===== src/rtl/cpu_types_pkg.sv =====
// Shared CPU types: register index, data word and hazard controller states.
package cpu_types_pkg;

    typedef logic [4:0]  regbits_t;
    typedef logic [31:0] word_t;

    typedef enum logic [1:0] {
        RUN,
        DWAIT,
        HALTED
    } hz_state_t;

    localparam word_t STALL_MAX = 32'hFFFF_FFFF;

endpackage


===== src/rtl/hazard_ctrl.sv =====
// Pipeline hazard controller: arbitrates data/instruction misses, redirects and
// load-use hazards into per-stage enable/flush controls; tracks halt and stalls.
module hazard_ctrl
    import cpu_types_pkg::*;
(
    input  logic     CLK,
    input  logic     RST,
    input  logic     ihit,
    input  logic     dhit,
    input  logic     mem_dreq,
    input  regbits_t id_rs,
    input  regbits_t id_rt,
    input  logic     id_uses_rs,
    input  logic     id_uses_rt,
    input  logic     ex_dREN,
    input  regbits_t ex_wsel,
    input  logic     ex_redirect,
    input  logic     wb_halt,
    output logic     pc_en,
    output logic     ifid_en,
    output logic     idex_en,
    output logic     exmem_en,
    output logic     memwb_en,
    output logic     ifid_flush,
    output logic     idex_flush,
    output logic     exmem_flush,
    output logic     memwb_flush,
    output logic     halt,
    output word_t    stall_cnt
);

    hz_state_t state;
    hz_state_t next_state;
    logic      dmiss;
    logic      load_use;
    logic      halted_now;

    assign dmiss    = mem_dreq & ~dhit;
    // A load targeting $0 never produces a value worth waiting for.
    assign load_use = ex_dREN & (ex_wsel != '0) &
                      ((id_uses_rs & (id_rs == ex_wsel)) |
                       (id_uses_rt & (id_rt == ex_wsel)));

    // During a reset cycle the outputs behave as in RUN.
    assign halted_now = (state == HALTED) & ~RST;
    assign halt       = (state == HALTED);

    always_ff @(posedge CLK) begin
        if (RST) begin
            state <= RUN;
        end else begin
            state <= next_state;
        end
    end

    always_comb begin
        next_state = state;
        case (state)
            RUN, DWAIT: begin
                if (wb_halt) begin
                    next_state = HALTED;
                end else if (dmiss) begin
                    next_state = DWAIT;
                end else begin
                    next_state = RUN;
                end
            end
            HALTED:  next_state = HALTED;
            default: next_state = RUN;
        endcase
    end

    always_comb begin
        pc_en       = 1'b1;
        ifid_en     = 1'b1;
        idex_en     = 1'b1;
        exmem_en    = 1'b1;
        memwb_en    = 1'b1;
        ifid_flush  = 1'b0;
        idex_flush  = 1'b0;
        exmem_flush = 1'b0;
        memwb_flush = 1'b0;
        if (halted_now || wb_halt) begin
            pc_en    = 1'b0;
            ifid_en  = 1'b0;
            idex_en  = 1'b0;
            exmem_en = 1'b0;
            memwb_en = 1'b0;
        end else if (dmiss) begin
            // Freeze upstream; MEM/WB takes a bubble while the data access waits.
            pc_en       = 1'b0;
            ifid_en     = 1'b0;
            idex_en     = 1'b0;
            exmem_en    = 1'b0;
            memwb_flush = 1'b1;
        end else if (ex_redirect) begin
            ifid_flush = 1'b1;
            idex_flush = 1'b1;
        end else if (load_use) begin
            pc_en      = 1'b0;
            ifid_en    = 1'b0;
            idex_flush = 1'b1;
        end else if (!ihit) begin
            pc_en      = 1'b0;
            ifid_flush = 1'b1;
        end
    end

    always_ff @(posedge CLK) begin
        if (RST) begin
            stall_cnt <= '0;
        end else if (!pc_en && state != HALTED && stall_cnt != STALL_MAX) begin
            stall_cnt <= stall_cnt + 32'd1;
        end
    end

endmodule


===== config.mk =====
export PLATFORM = asap7
export DESIGN_NAME = hazard_ctrl
export DESIGN_NICKNAME = d
export VERILOG_FILES = /design/src/rtl/cpu_types_pkg.sv /design/src/rtl/hazard_ctrl.sv
export SDC_FILE = /design/constraint.sdc
export NUM_CORES = 1
export LEC_CHECK = 0
export ABC_AREA = 0
export ABC_CLOCK_PERIOD_IN_PS = 903
export BUFFER_PORTS_ARGS = -buffer_cell BUFx2_ASAP7_75t_R
export CAP_MARGIN = 15
export CORE_MARGIN = 1.2
export CORE_UTILIZATION = 54
export CORNER = TC
export CTS_CLUSTER_DIAMETER = 25
export DETAILED_ROUTE_END_ITERATION = 7
export PLACE_DENSITY_LB_ADDON = 0.15
export SYNTH_ARGS = -nofsm -noshare
export SYNTH_HDL_FRONTEND = slang
export SYNTH_SLANG_ARGS = --single-unit

===== constraint.sdc =====
# times in ps, capacitances in fF
create_clock -name CLK -period 903 [get_ports CLK]
set_clock_uncertainty 15 [all_clocks]
set_input_delay 180.6 -clock CLK [delete_from_list [all_inputs] [get_ports CLK]]
set_output_delay 180.6 -clock CLK [all_outputs]
set_load 2 [all_outputs]

==> metrics, run 1 <==
status=completed; FP Rows=26; htree depth=2; die area=around 94 µm²; Crit Path Class=primary input to output port; leading area contributor after synthesis=DFFHQNx1; CTS max path bufs=2; DRT Pass-1 Iters=4; Slew @ Worst Pin=about 190 ps; setup slack, reg-to-reg=between 400 and 500 ps; PwrDens=around 2400 nW/µm²; layout cell share with drive strength beyond 1=0.407; Hold WC Path Type=flip-flop to flip-flop; largest net degree at the start of global routing=31; gr usage total=0.0751; Initial Util=0.567; R2R cell count=8; Pins Over Slew Limit=0; setup violators final=0; PortBufs=65; VDD IR max=0.851 mV; Sink Count=34; number of global-route vias before repair=approximately 2,200; routed via count=~2,300; total CTS buffers=5; DRC errors left=0; Reg2Reg Launch Point=stall_cnt[3]; GRT busiest layer=M2; DIE WIDTH=around 9.7 µm; Syn Inst Count=236; Area Overhead vs Synth=21.6%; first-pass GRT wire length=approximately 960 µm; Hold Vio Cnt, Final=0; die height=9.70 µm; Mean Syn Cell Area=between 0.1 and 0.15 µm²; Leak Pwr=about 31 nW; CTS root buffer=BUFx2; CORE AREA=between 50 and 60 µm²; #FFs+latches synth=34; clock latency on the worst-skew pair=about 54 ps; part of the cycle the worst path needs=0.655; Fillers=between 300 and 400; post-synth cell types=28; gpl congestion=0.532; Setup TNS=0 ps; Wirelength per Cell=~1.6 µm; Hold-fix buffers, CTS=0; Post-CTS Setup Bufs=0; Slew HR=0.417; Worst Hold Path EP=stall_cnt[24]; startpoint types=primary input; Ys Warns=1; Peak Freq=between 1500 and 2000 MHz; ANT nets after route=0; syn_nets=~260; final core occ=0.689; Worst Path Max Fanout=3; minimum clock period=between 500 and 600 ps; clk slew on worst S/H paths=38 ps; beginning of the worst hold path=stall_cnt[24]; IO Pins=67; Initial DRC Count=18; M2 Use GR=0.156; RSZ-0062 raised after global routing=false; CTS tree=built; end of the worst register-to-register path=stall_cnt[23]; Diodes inserted=0; M3 Use GR=0.145; M4 Resource Use GR=0.0381; top cell type's share of synthesized area=0.344; final WL=between 500 and 600 µm; worst hold stages=1; GRT overflow=0; Post-DP HPWL=457 µm; Critical Path RT=707 ps; Worst EP arrival=396 ps; top cells by area, synth=DFFHQNx1 34%, OR3x1 7.0%, OAI21x1 6.9%, INVx1 6.2%, XNOR2x2 4.5%; crit end category=output port; nets=between 300 and 400; max_cap viols=0; Seq/Total Area, Yosys=0.344; Via density=6.50; Syn Std Cell Area=28.8 µm²; CTS resizes=0
-- placed cells by master, fill, tap and decap left out, drive strengths merged --
| cell | synthesis | layout |
|---|---|---|
| BUF | 10 | 71 |
| INV | 41 | 44 |
| DFFHQN | 34 | 34 |
| OR3 | 24 | 24 |
| OAI21 | 17 | 17 |
| AND3 | 13 | 13 |
| OA21 | 12 | 12 |
| OR4 | 11 | 11 |
| OA211 | 10 | 10 |
| OR2 | 9 | 9 |
| AO21 | 9 | 9 |
| XNOR2 | 8 | 8 |
| NOR2 | 7 | 7 |
| AOI21 | 6 | 6 |
| AND2 | 4 | 4 |
| OR5 | 3 | 3 |
| NOR3 | 3 | 3 |
| AND5 | 3 | 3 |
| AOI211 | 3 | 3 |
| AND4 | 2 | 2 |
| AO31 | 2 | 2 |
| OA31 | 1 | 1 |
| XOR2 | 1 | 1 |
| NAND2 | 1 | 1 |
| AOI221 | 1 | 1 |
| TIELO | 1 | 1 |
-- cells in the mapped netlist --
master     n
INVx1     41
DFFHQNx1  34
OR3x1     23
OAI21x1   17
AND3x1    13
OA21x2    12
OR4x1     11
OA211x2   10
AO21x1     9
BUFx2      9
OR2x2      9
XNOR2x2    8
NOR2x1     7
AOI21x1    6
AND2x2     4
AND5x1     3
AOI211x1   3
NOR3x1     3
OR5x1      3
AND4x1     2
AO31x2     2
AOI221x1   1
BUFx3      1
NAND2x1    1
OA31x2     1
OR3x2      1
TIELOx1    1
XOR2x2     1
-- through the flow --
step | power [W] | area [µm²] | instances | hold WS (ps) | setup slack [ps]
after global placement | 0.0000625 | 34.4 | 344 | 45.4 | 313
after detailed placement | 0.0000627 | 34.4 | 344 | 46.1 | 312
final | 0.0000848 | 35.0 | 352 | 44.3 | 311
after global routing | 0.0000867 | 35.0 | 352 | 48.7 | 308
after CTS | 0.0000851 | 35.0 | 352 | 44.8 | 312
after floorplan | 0.0000588 | 28.8 | 236 | 41.2 | 349
-- how the worst max path moves through the flow --
stage                from    endpoint  slack, ps
3_3_place_gp   ex_wsel[2]  ifid_flush        313
5_1_grt        ex_wsel[2]  ifid_flush        308
3_5_place_dp   ex_wsel[2]  ifid_flush        312
4_1_cts        ex_wsel[2]  ifid_flush        312
6_report       ex_wsel[2]  ifid_flush        311
2_1_floorplan         RST  ifid_flush        349
-- cells by family after synthesis --
kind of cell,synth area share
simple gates,0.264
compound gates,0.253
buf+inv,0.0881
flops,0.344
xor+xnor,0.0501
other cells,0.00152
-- worst max-delay path, stage by stage --
cell	delay, ps
BUFx2	19
XNOR2x2	35
OA211x2	36
AND4x1	20
OR2x2	27
NAND2x1	11
OA21x2	24
OA21x2	22
BUFx2	20
-- registers in the layout (all words and copies together) (netlist names) --
name and cells:
state 2, stall_cnt 32
-- final cells by class --
class | count | area (µm²) | share of cell area
multi-input combinational | 150 | 16.3 | 0.466
sequential | 34 | 9.91 | 0.283
timing repair buffer | 66 | 4.83 | 0.138
inverter | 41 | 1.79 | 0.0512
tap | 52 | 1.52 | 0.0433
clock buffer | 5 | 0.365 | 0.0104
clock inverter | 3 | 0.248 | 0.00708
tie | 1 | 0.0437 | 0.00125
-- routing by layer --
metal  vias to the layer above  wire (µm)
M4                          32         63
M6                           0          0
M2                        1177        220
M5                           0         23
M7                           -          0
M3                         136        269
M1                         943          -
-- report_power, final --
group	switching, W	internal (W)
clock	0.0000168	0.00000729
combinational	0.00000821	0.00000688
sequential	0.000000630	0.0000449
Note: power is estimated with default switching activity, not from simulation.
==> run 2: changes to the inputs <==
--- a/config.mk
+++ b/config.mk
@@ -6,11 +6,11 @@
 export NUM_CORES = 1
 export LEC_CHECK = 0
 export ABC_AREA = 0
-export ABC_CLOCK_PERIOD_IN_PS = 903
+export ABC_CLOCK_PERIOD_IN_PS = 510
 export BUFFER_PORTS_ARGS = -buffer_cell BUFx2_ASAP7_75t_R
 export CAP_MARGIN = 15
 export CORE_MARGIN = 1.2
-export CORE_UTILIZATION = 54
+export CORE_UTILIZATION = 48
 export CORNER = TC
 export CTS_CLUSTER_DIAMETER = 25
 export DETAILED_ROUTE_END_ITERATION = 7
==> constraint.sdc (replaced) <==
# times in ps, capacitances in fF
create_clock -name CLK -period 510 [get_ports CLK]
set_clock_uncertainty 15 [all_clocks]
set_input_delay 102 -clock CLK [delete_from_list [all_inputs] [get_ports CLK]]
set_output_delay 102 -clock CLK [all_outputs]
set_load 2 [all_outputs]
==> metrics, run 2 (synthesis results as in run 1) <==
Area Overhead vs Synth=21.7% (was 21.6%); multi-input gate area in the final layout=16.3 µm² (unchanged); first-pass GRT wire length=935 µm (was 962 µm); DRT Pass-1 Iters=4 (unchanged); Fillers=349 (was 312); critical path's slowest cell=DFFHQNx1 (was OA211x2); R2R cell count=7 (was 8); setup violators final=0 (unchanged); max_cap viols=0 (unchanged); RSZ-0062 raised after global routing=false (unchanged); setup slack, reg-to-reg=74 ps (was 431 ps); combinational power share=0.186 (was 0.178); design area=35.1 µm² (was 35.0 µm²); status=completed (unchanged); minimum clock period=roughly 440 ps; CP Cell Sequence=OR5x1 -> OR4x1 -> OR3x2 -> OR4x1 -> OR4x1 -> OR3x1 -> AOI221x1 (was BUFx2 -> XNOR2x2 -> OA211x2 -> AND4x1 -> OR2x2 -> NAND2x1 -> OA21x2 -> OA21x2 -> BUFx2); Slew @ Worst Pin=184 ps (was 187 ps); Post-CTS Setup Bufs=0 (unchanged); IO Pins=67 (unchanged); max FFs per register=32 (unchanged); Flop pwr share=0.553 (was 0.537); Hold Vio Cnt, Final=0 (unchanged); largest net degree at the start of global routing=36 (was 31); end of the worst register-to-register path=stall_cnt[26] (was stall_cnt[23]); Worst Setup SP=stall_cnt[3] (was ex_wsel[2]); Initial DRC Count=26 (was 18); Worst Hold Path EP=stall_cnt[24] (unchanged); total CTS buffers=5 (unchanged); Critical Path RT=531 ps (was 707 ps); most frequent cells in the layout=70 x BUFx2, 41 x INVx1, 34 x DFFHQNx1 (unchanged); VDD IR max=0.902 mV (was 0.851 mV); Initial Util=0.497 (was 0.567); gpl congestion=0.552 (was 0.532); Diodes inserted=0 (unchanged); sw frac=0.275 (was 0.303); CTS tree=built (unchanged); startpoint types=flip-flop (was primary input); Setup TNS=0 ps (unchanged); Clk pwr share=0.261 (was 0.285); layout cell share with drive strength beyond 1=0.403 (was 0.407); crit end category=flip-flop (was output port); Peak Freq=2290 MHz; Largest Register=stall_cnt (unchanged); FP Rows=28 (was 26); beginning of the worst hold path=stall_cnt[24] (unchanged); clock latency on the worst-skew pair=50 ps (was 54 ps); gr usage total=0.0691 (was 0.0751); total net switching power=0.0000400 W (was 0.0000257 W); final WL=572 µm (was 576 µm); internal power=0.000106 W (was 0.0000590 W); DRC errors left=0 (unchanged); crit path buf inv count=0 (was 2); CORE AREA=58.0 µm² (was 50.8 µm²); Wirelength per Cell=1.62 µm (was 1.64 µm); routed via count=2,333 (was 2,288); die area=103 µm² (was 94.2 µm²); Post-DP Area=34.6 µm² (was 34.4 µm²); Post-DP HPWL=447 µm (was 457 µm); Worst Path Max Fanout=6 (was 3); part of the cycle the worst path needs=0.855; CTS max path bufs=2 (unchanged); Sink Count=34 (unchanged); Max stage delay on crit path=68 ps (was 36 ps); Largest regs=stall_cnt: 32 flops, state: 2 flops (unchanged); Sequential Area=9.91 µm² (unchanged); GRT overflow=0 (unchanged); worst hold stages=1 (unchanged); CTS resizes=0 (unchanged); Via density=6.59 (was 6.50); Pins Over Slew Limit=0 (unchanged); most common cell after layout, fill and taps aside=BUFx2 (unchanged); Leak Pwr=31.5 nW (about the same); Worst EP arrival=457 ps (was 396 ps); DIE WIDTH=10.1 µm (was 9.70 µm); htree depth=2 (unchanged); critical path's most frequent cell=OR4x1; CTS root buffer=BUFx2 (unchanged); die height=10.1 µm (was 9.70 µm); ANT nets after route=0 (unchanged); PwrDens=4160 nW/µm² (was 2420 nW/µm²); Hold-fix buffers, CTS=0 (unchanged); Reg2Reg Launch Point=stall_cnt[3] (unchanged); number of global-route vias before repair=2,201 (was 2,183); Slew HR=0.423 (was 0.417); nets=324 (unchanged); Hold WC Path Type=flip-flop to flip-flop (unchanged); clk slew on worst S/H paths=30 ps (was 38 ps); PortBufs=65 (unchanged); Crit Path Class=flip-flop to flip-flop (was primary input to output port); cell family with most CP delay=simple AND/OR/NAND/NOR gates (was compound AO/OA/AOI/OAI gates)
[run 2: cell count changes in the layout (fill, tap and decap cells not counted), sizes merged]
cell  delta
INV      -3
BUF      +1
[run 2: metrics by stage]
| stage | setup WS (ps) | util | std cells | power, W | hold WS (ps) |
|---|---|---|---|---|---|
| final | 74.2 | 0.605 | 354 | 0.000146 | 44.4 |
| after global routing | 61.5 | 0.605 | 354 | 0.000150 | 47.9 |
| after CTS | 75.2 | 0.605 | 354 | 0.000146 | 43.8 |
| after detailed placement | 76.1 | 0.597 | 348 | 0.000111 | 44.5 |
| after global placement | 77.4 | 0.597 | 348 | 0.000111 | 45.0 |
| after floorplan | 97.5 | - | 236 | 0.000104 | 41.2 |
[run 2: cell type report]
class | count | area share
inverter | 41 | 0.0511
sequential | 34 | 0.283
tap | 56 | 0.0466
timing repair buffer | 66 | 0.139
multi-input combinational | 150 | 0.465
tie | 1 | 0.00125
clock buffer | 6 | 0.0137
[run 2: worst max path at each step]
stage	end	slack [ps]	cells past startpoint
2_1_floorplan	stall_cnt[26]	98	7
3_3_place_gp	ifid_flush	77	9
3_5_place_dp	ifid_flush	76	9
4_1_cts	ifid_flush	75	9
5_1_grt	stall_cnt[26]	62	7
6_report	stall_cnt[26]	74	7
[run 2: power by group through the flow]
stage / sequential [W] / clock, W / combinational [W]
finish: 0.0000806 / 0.0000381 / 0.0000270
global route: 0.0000807 / 0.0000407 / 0.0000284
global placement: 0.0000841 / 0 / 0.0000270
CTS: 0.0000806 / 0.0000386 / 0.0000272
floorplan: 0.0000840 / 0 / 0.0000202
detailed placement: 0.0000841 / 0 / 0.0000271
[run 2: per-layer routing]
layer / routed length, µm / vias up / global-route usage / share of wire
M5: 28 / 0 / 0.0239 / 0.049
M6: 0 / 0 / 0 / 0
M1: - / 941 / - / -
M2: 224 / 1201 / 0.147 / 0.39
M7: 0 / - / 0 / 0
M4: 71 / 38 / 0.0452 / 0.12
M3: 247 / 153 / 0.124 / 0.43
==> run 3: changes to the inputs <==
--- a/config.mk
+++ b/config.mk
@@ -6,13 +6,12 @@
 export NUM_CORES = 1
 export LEC_CHECK = 0
 export ABC_AREA = 0
-export ABC_CLOCK_PERIOD_IN_PS = 510
+export ABC_CLOCK_PERIOD_IN_PS = 390
 export BUFFER_PORTS_ARGS = -buffer_cell BUFx2_ASAP7_75t_R
 export CAP_MARGIN = 15
 export CORE_MARGIN = 1.2
 export CORE_UTILIZATION = 48
 export CORNER = TC
-export CTS_CLUSTER_DIAMETER = 25
 export DETAILED_ROUTE_END_ITERATION = 7
 export PLACE_DENSITY_LB_ADDON = 0.15
 export SYNTH_ARGS = -nofsm -noshare
==> constraint.sdc (replaced) <==
# times in ps, capacitances in fF
create_clock -name CLK -period 390 [get_ports CLK]
set_clock_uncertainty 15 [all_clocks]
set_input_delay 78 -clock CLK [delete_from_list [all_inputs] [get_ports CLK]]
set_output_delay 78 -clock CLK [all_outputs]
set_load 2 [all_outputs]
==> metrics, run 3 (synthesis results as in run 1) <==
final WL=605 µm (was 572 µm); die height=10.1 µm (unchanged); Max stage delay on crit path=36 ps (was 68 ps); setup ws final=5.96 ps (was 74.2 ps); CORE AREA=58.0 µm² (unchanged); CTS max path bufs=2 (unchanged); max_cap viols=0 (unchanged); Initial DRC Count=23 (was 26); R2R cell count=8 (was 7); Worst EP arrival=291 ps (was 457 ps); gpl congestion=0.562 (was 0.552); crit path buf inv count=2 (was 0); Sink Count=34 (unchanged); Wirelength per Cell=1.58 µm (was 1.62 µm); htree depth=2 (unchanged); cell family with most CP delay=compound AO/OA/AOI/OAI gates (was simple AND/OR/NAND/NOR gates); DRC errors left=0 (unchanged); Critical Path RT=297 ps (was 531 ps); critical path's slowest cell=OA211x2 (was DFFHQNx1); Worst Setup SP=ex_wsel[2] (was stall_cnt[3]); PwrDens=5540 nW/µm² (was 4160 nW/µm²); max FFs per register=32 (unchanged); CP Cell Sequence=BUFx2 -> XNOR2x2 -> OA211x2 -> AND4x1 -> OR2x2 -> NAND2x1 -> OA21x2 -> OA21x2 -> BUFx3 (was OR5x1 -> OR4x1 -> OR3x2 -> OR4x1 -> OR4x1 -> OR3x1 -> AOI221x1); number of global-route vias before repair=2,361 (was 2,201); routed via count=2,407 (was 2,333); ANT nets after route=0 (unchanged); Hold WC Path Type=primary input to flip-flop (was flip-flop to flip-flop); first-pass GRT wire length=967 µm (was 935 µm); worst hold stages=2 (was 1); total CTS buffers=5 (unchanged); setup violators final=0 (unchanged); CTS tree=built (unchanged); most frequent cells in the layout=70 x BUFx2, 41 x INVx1, 34 x DFFHQNx1 (unchanged); Crit Path Class=primary input to output port (was flip-flop to flip-flop); GRT overflow=0 (unchanged); Diodes inserted=0 (unchanged); DIE WIDTH=10.1 µm (unchanged); beginning of the worst hold path=mem_dreq (was stall_cnt[24]); critical path's most frequent cell=OA21x2 (was OR4x1); clk slew on worst S/H paths=33 ps (was 30 ps); Worst Path Max Fanout=3 (was 6); worst hold slack=33.0 ps (was 44.4 ps); die area=103 µm² (unchanged); Post-DP HPWL=487 µm (was 447 µm); part of the cycle the worst path needs=0.985; layout cell share with drive strength beyond 1=0.454 (was 0.403); CP Depth=9 (was 7); Pins Over Slew Limit=0 (unchanged); CTS root buffer=BUFx2 (unchanged); Leak Pwr=37.0 nW (was 31.5 nW); Hold Vio Cnt, Final=0 (unchanged); status=completed (unchanged); Largest regs=stall_cnt: 32 flops, state: 2 flops (unchanged); largest net degree at the start of global routing=36 (unchanged); Slew HR=0.728 (was 0.423); Reg2Reg Launch Point=stall_cnt[11] (was stall_cnt[3]); nets=350 (was 324); PortBufs=65 (unchanged); FP Rows=28 (unchanged); DRT Pass-1 Iters=2 (was 4); dpl ws=4.84 ps (was 76.1 ps); minimum clock period=slightly below 400 ps; Slew @ Worst Pin=87.2 ps (was 184 ps); gr usage total=0.0722 (was 0.0691); startpoint types=primary input (was flip-flop); Via density=6.30 (was 6.59); Peak Freq=roughly 2600 MHz; clock latency on the worst-skew pair=51 ps (was 50 ps); Largest Register=stall_cnt (unchanged); IO Pins=67 (unchanged); Initial Util=0.497 (unchanged); crit end category=output port (was flip-flop); VDD IR max=1.40 mV (was 0.902 mV); Area Overhead vs Synth=30.8% (was 21.7%); most common cell after layout, fill and taps aside=BUFx2 (unchanged)
[run 3: changes by cell type in the layout (fill, tap and decap cells not counted), sizes merged]
cell and delta:
BUF +28
[run 3: worst paths after layout]
kind / to / slack (ps)
hold / removal: state[0] / 33
hold reg to reg: stall_cnt[31] / 46
setup / recovery: ifid_flush / 6
setup reg to reg: stall_cnt[23] / 6
[run 3: area by class of cell]
type | instances | area (µm²)
fill | 345 | 20.3
multi-input combinational | 150 | 16.3
sequential | 34 | 9.91
timing repair buffer | 92 | 7.23
inverter | 41 | 1.79
tap | 56 | 1.63
clock buffer | 8 | 0.758
tie | 1 | 0.0437
[run 3: repair_timing]
| item | in CTS | in global routing |
|---|---|---|
| resized for setup | 0 | 1 |
| endpoints found under the setup margin | 0 | 5 |
| setup buffers | 0 | 1 |
| hold buffers | 0 | 0 |
[run 3: power breakdown]
group	leakage [nW]	internal, W	total [W]	switching [W]
logic	28.7	0.0000182	0.0000382	0.0000200
clock network	0.853	0.0000309	0.0000658	0.0000349
registers	7.46	0.000104	0.000105	0.000000885
total	37.0	0.000153	0.000209	0.0000557
[run 3: through the flow]
step	TNS [ps]	cells	instance area, µm²	power [W]	utilization
after floorplan	-31.7	236	29.0	0.000138	-
after global placement	0	373	36.8	0.000147	0.635
after detailed placement	0	373	36.8	0.000148	0.635
after CTS	0	381	37.6	0.000209	0.648
after global routing	-0.0445	382	37.7	0.000214	0.650
final	0	382	37.7	0.000209	0.650
[run 3: metal layers]
metal / track usage / wire (µm) / up-vias
M1: - / - / 995
M4: 0.0472 / 78 / 31
M6: 0 / 0 / 0
M2: 0.147 / 227 / 1252
M5: 0.0256 / 30 / 0
M3: 0.134 / 270 / 129
M7: 0 / 0 / -
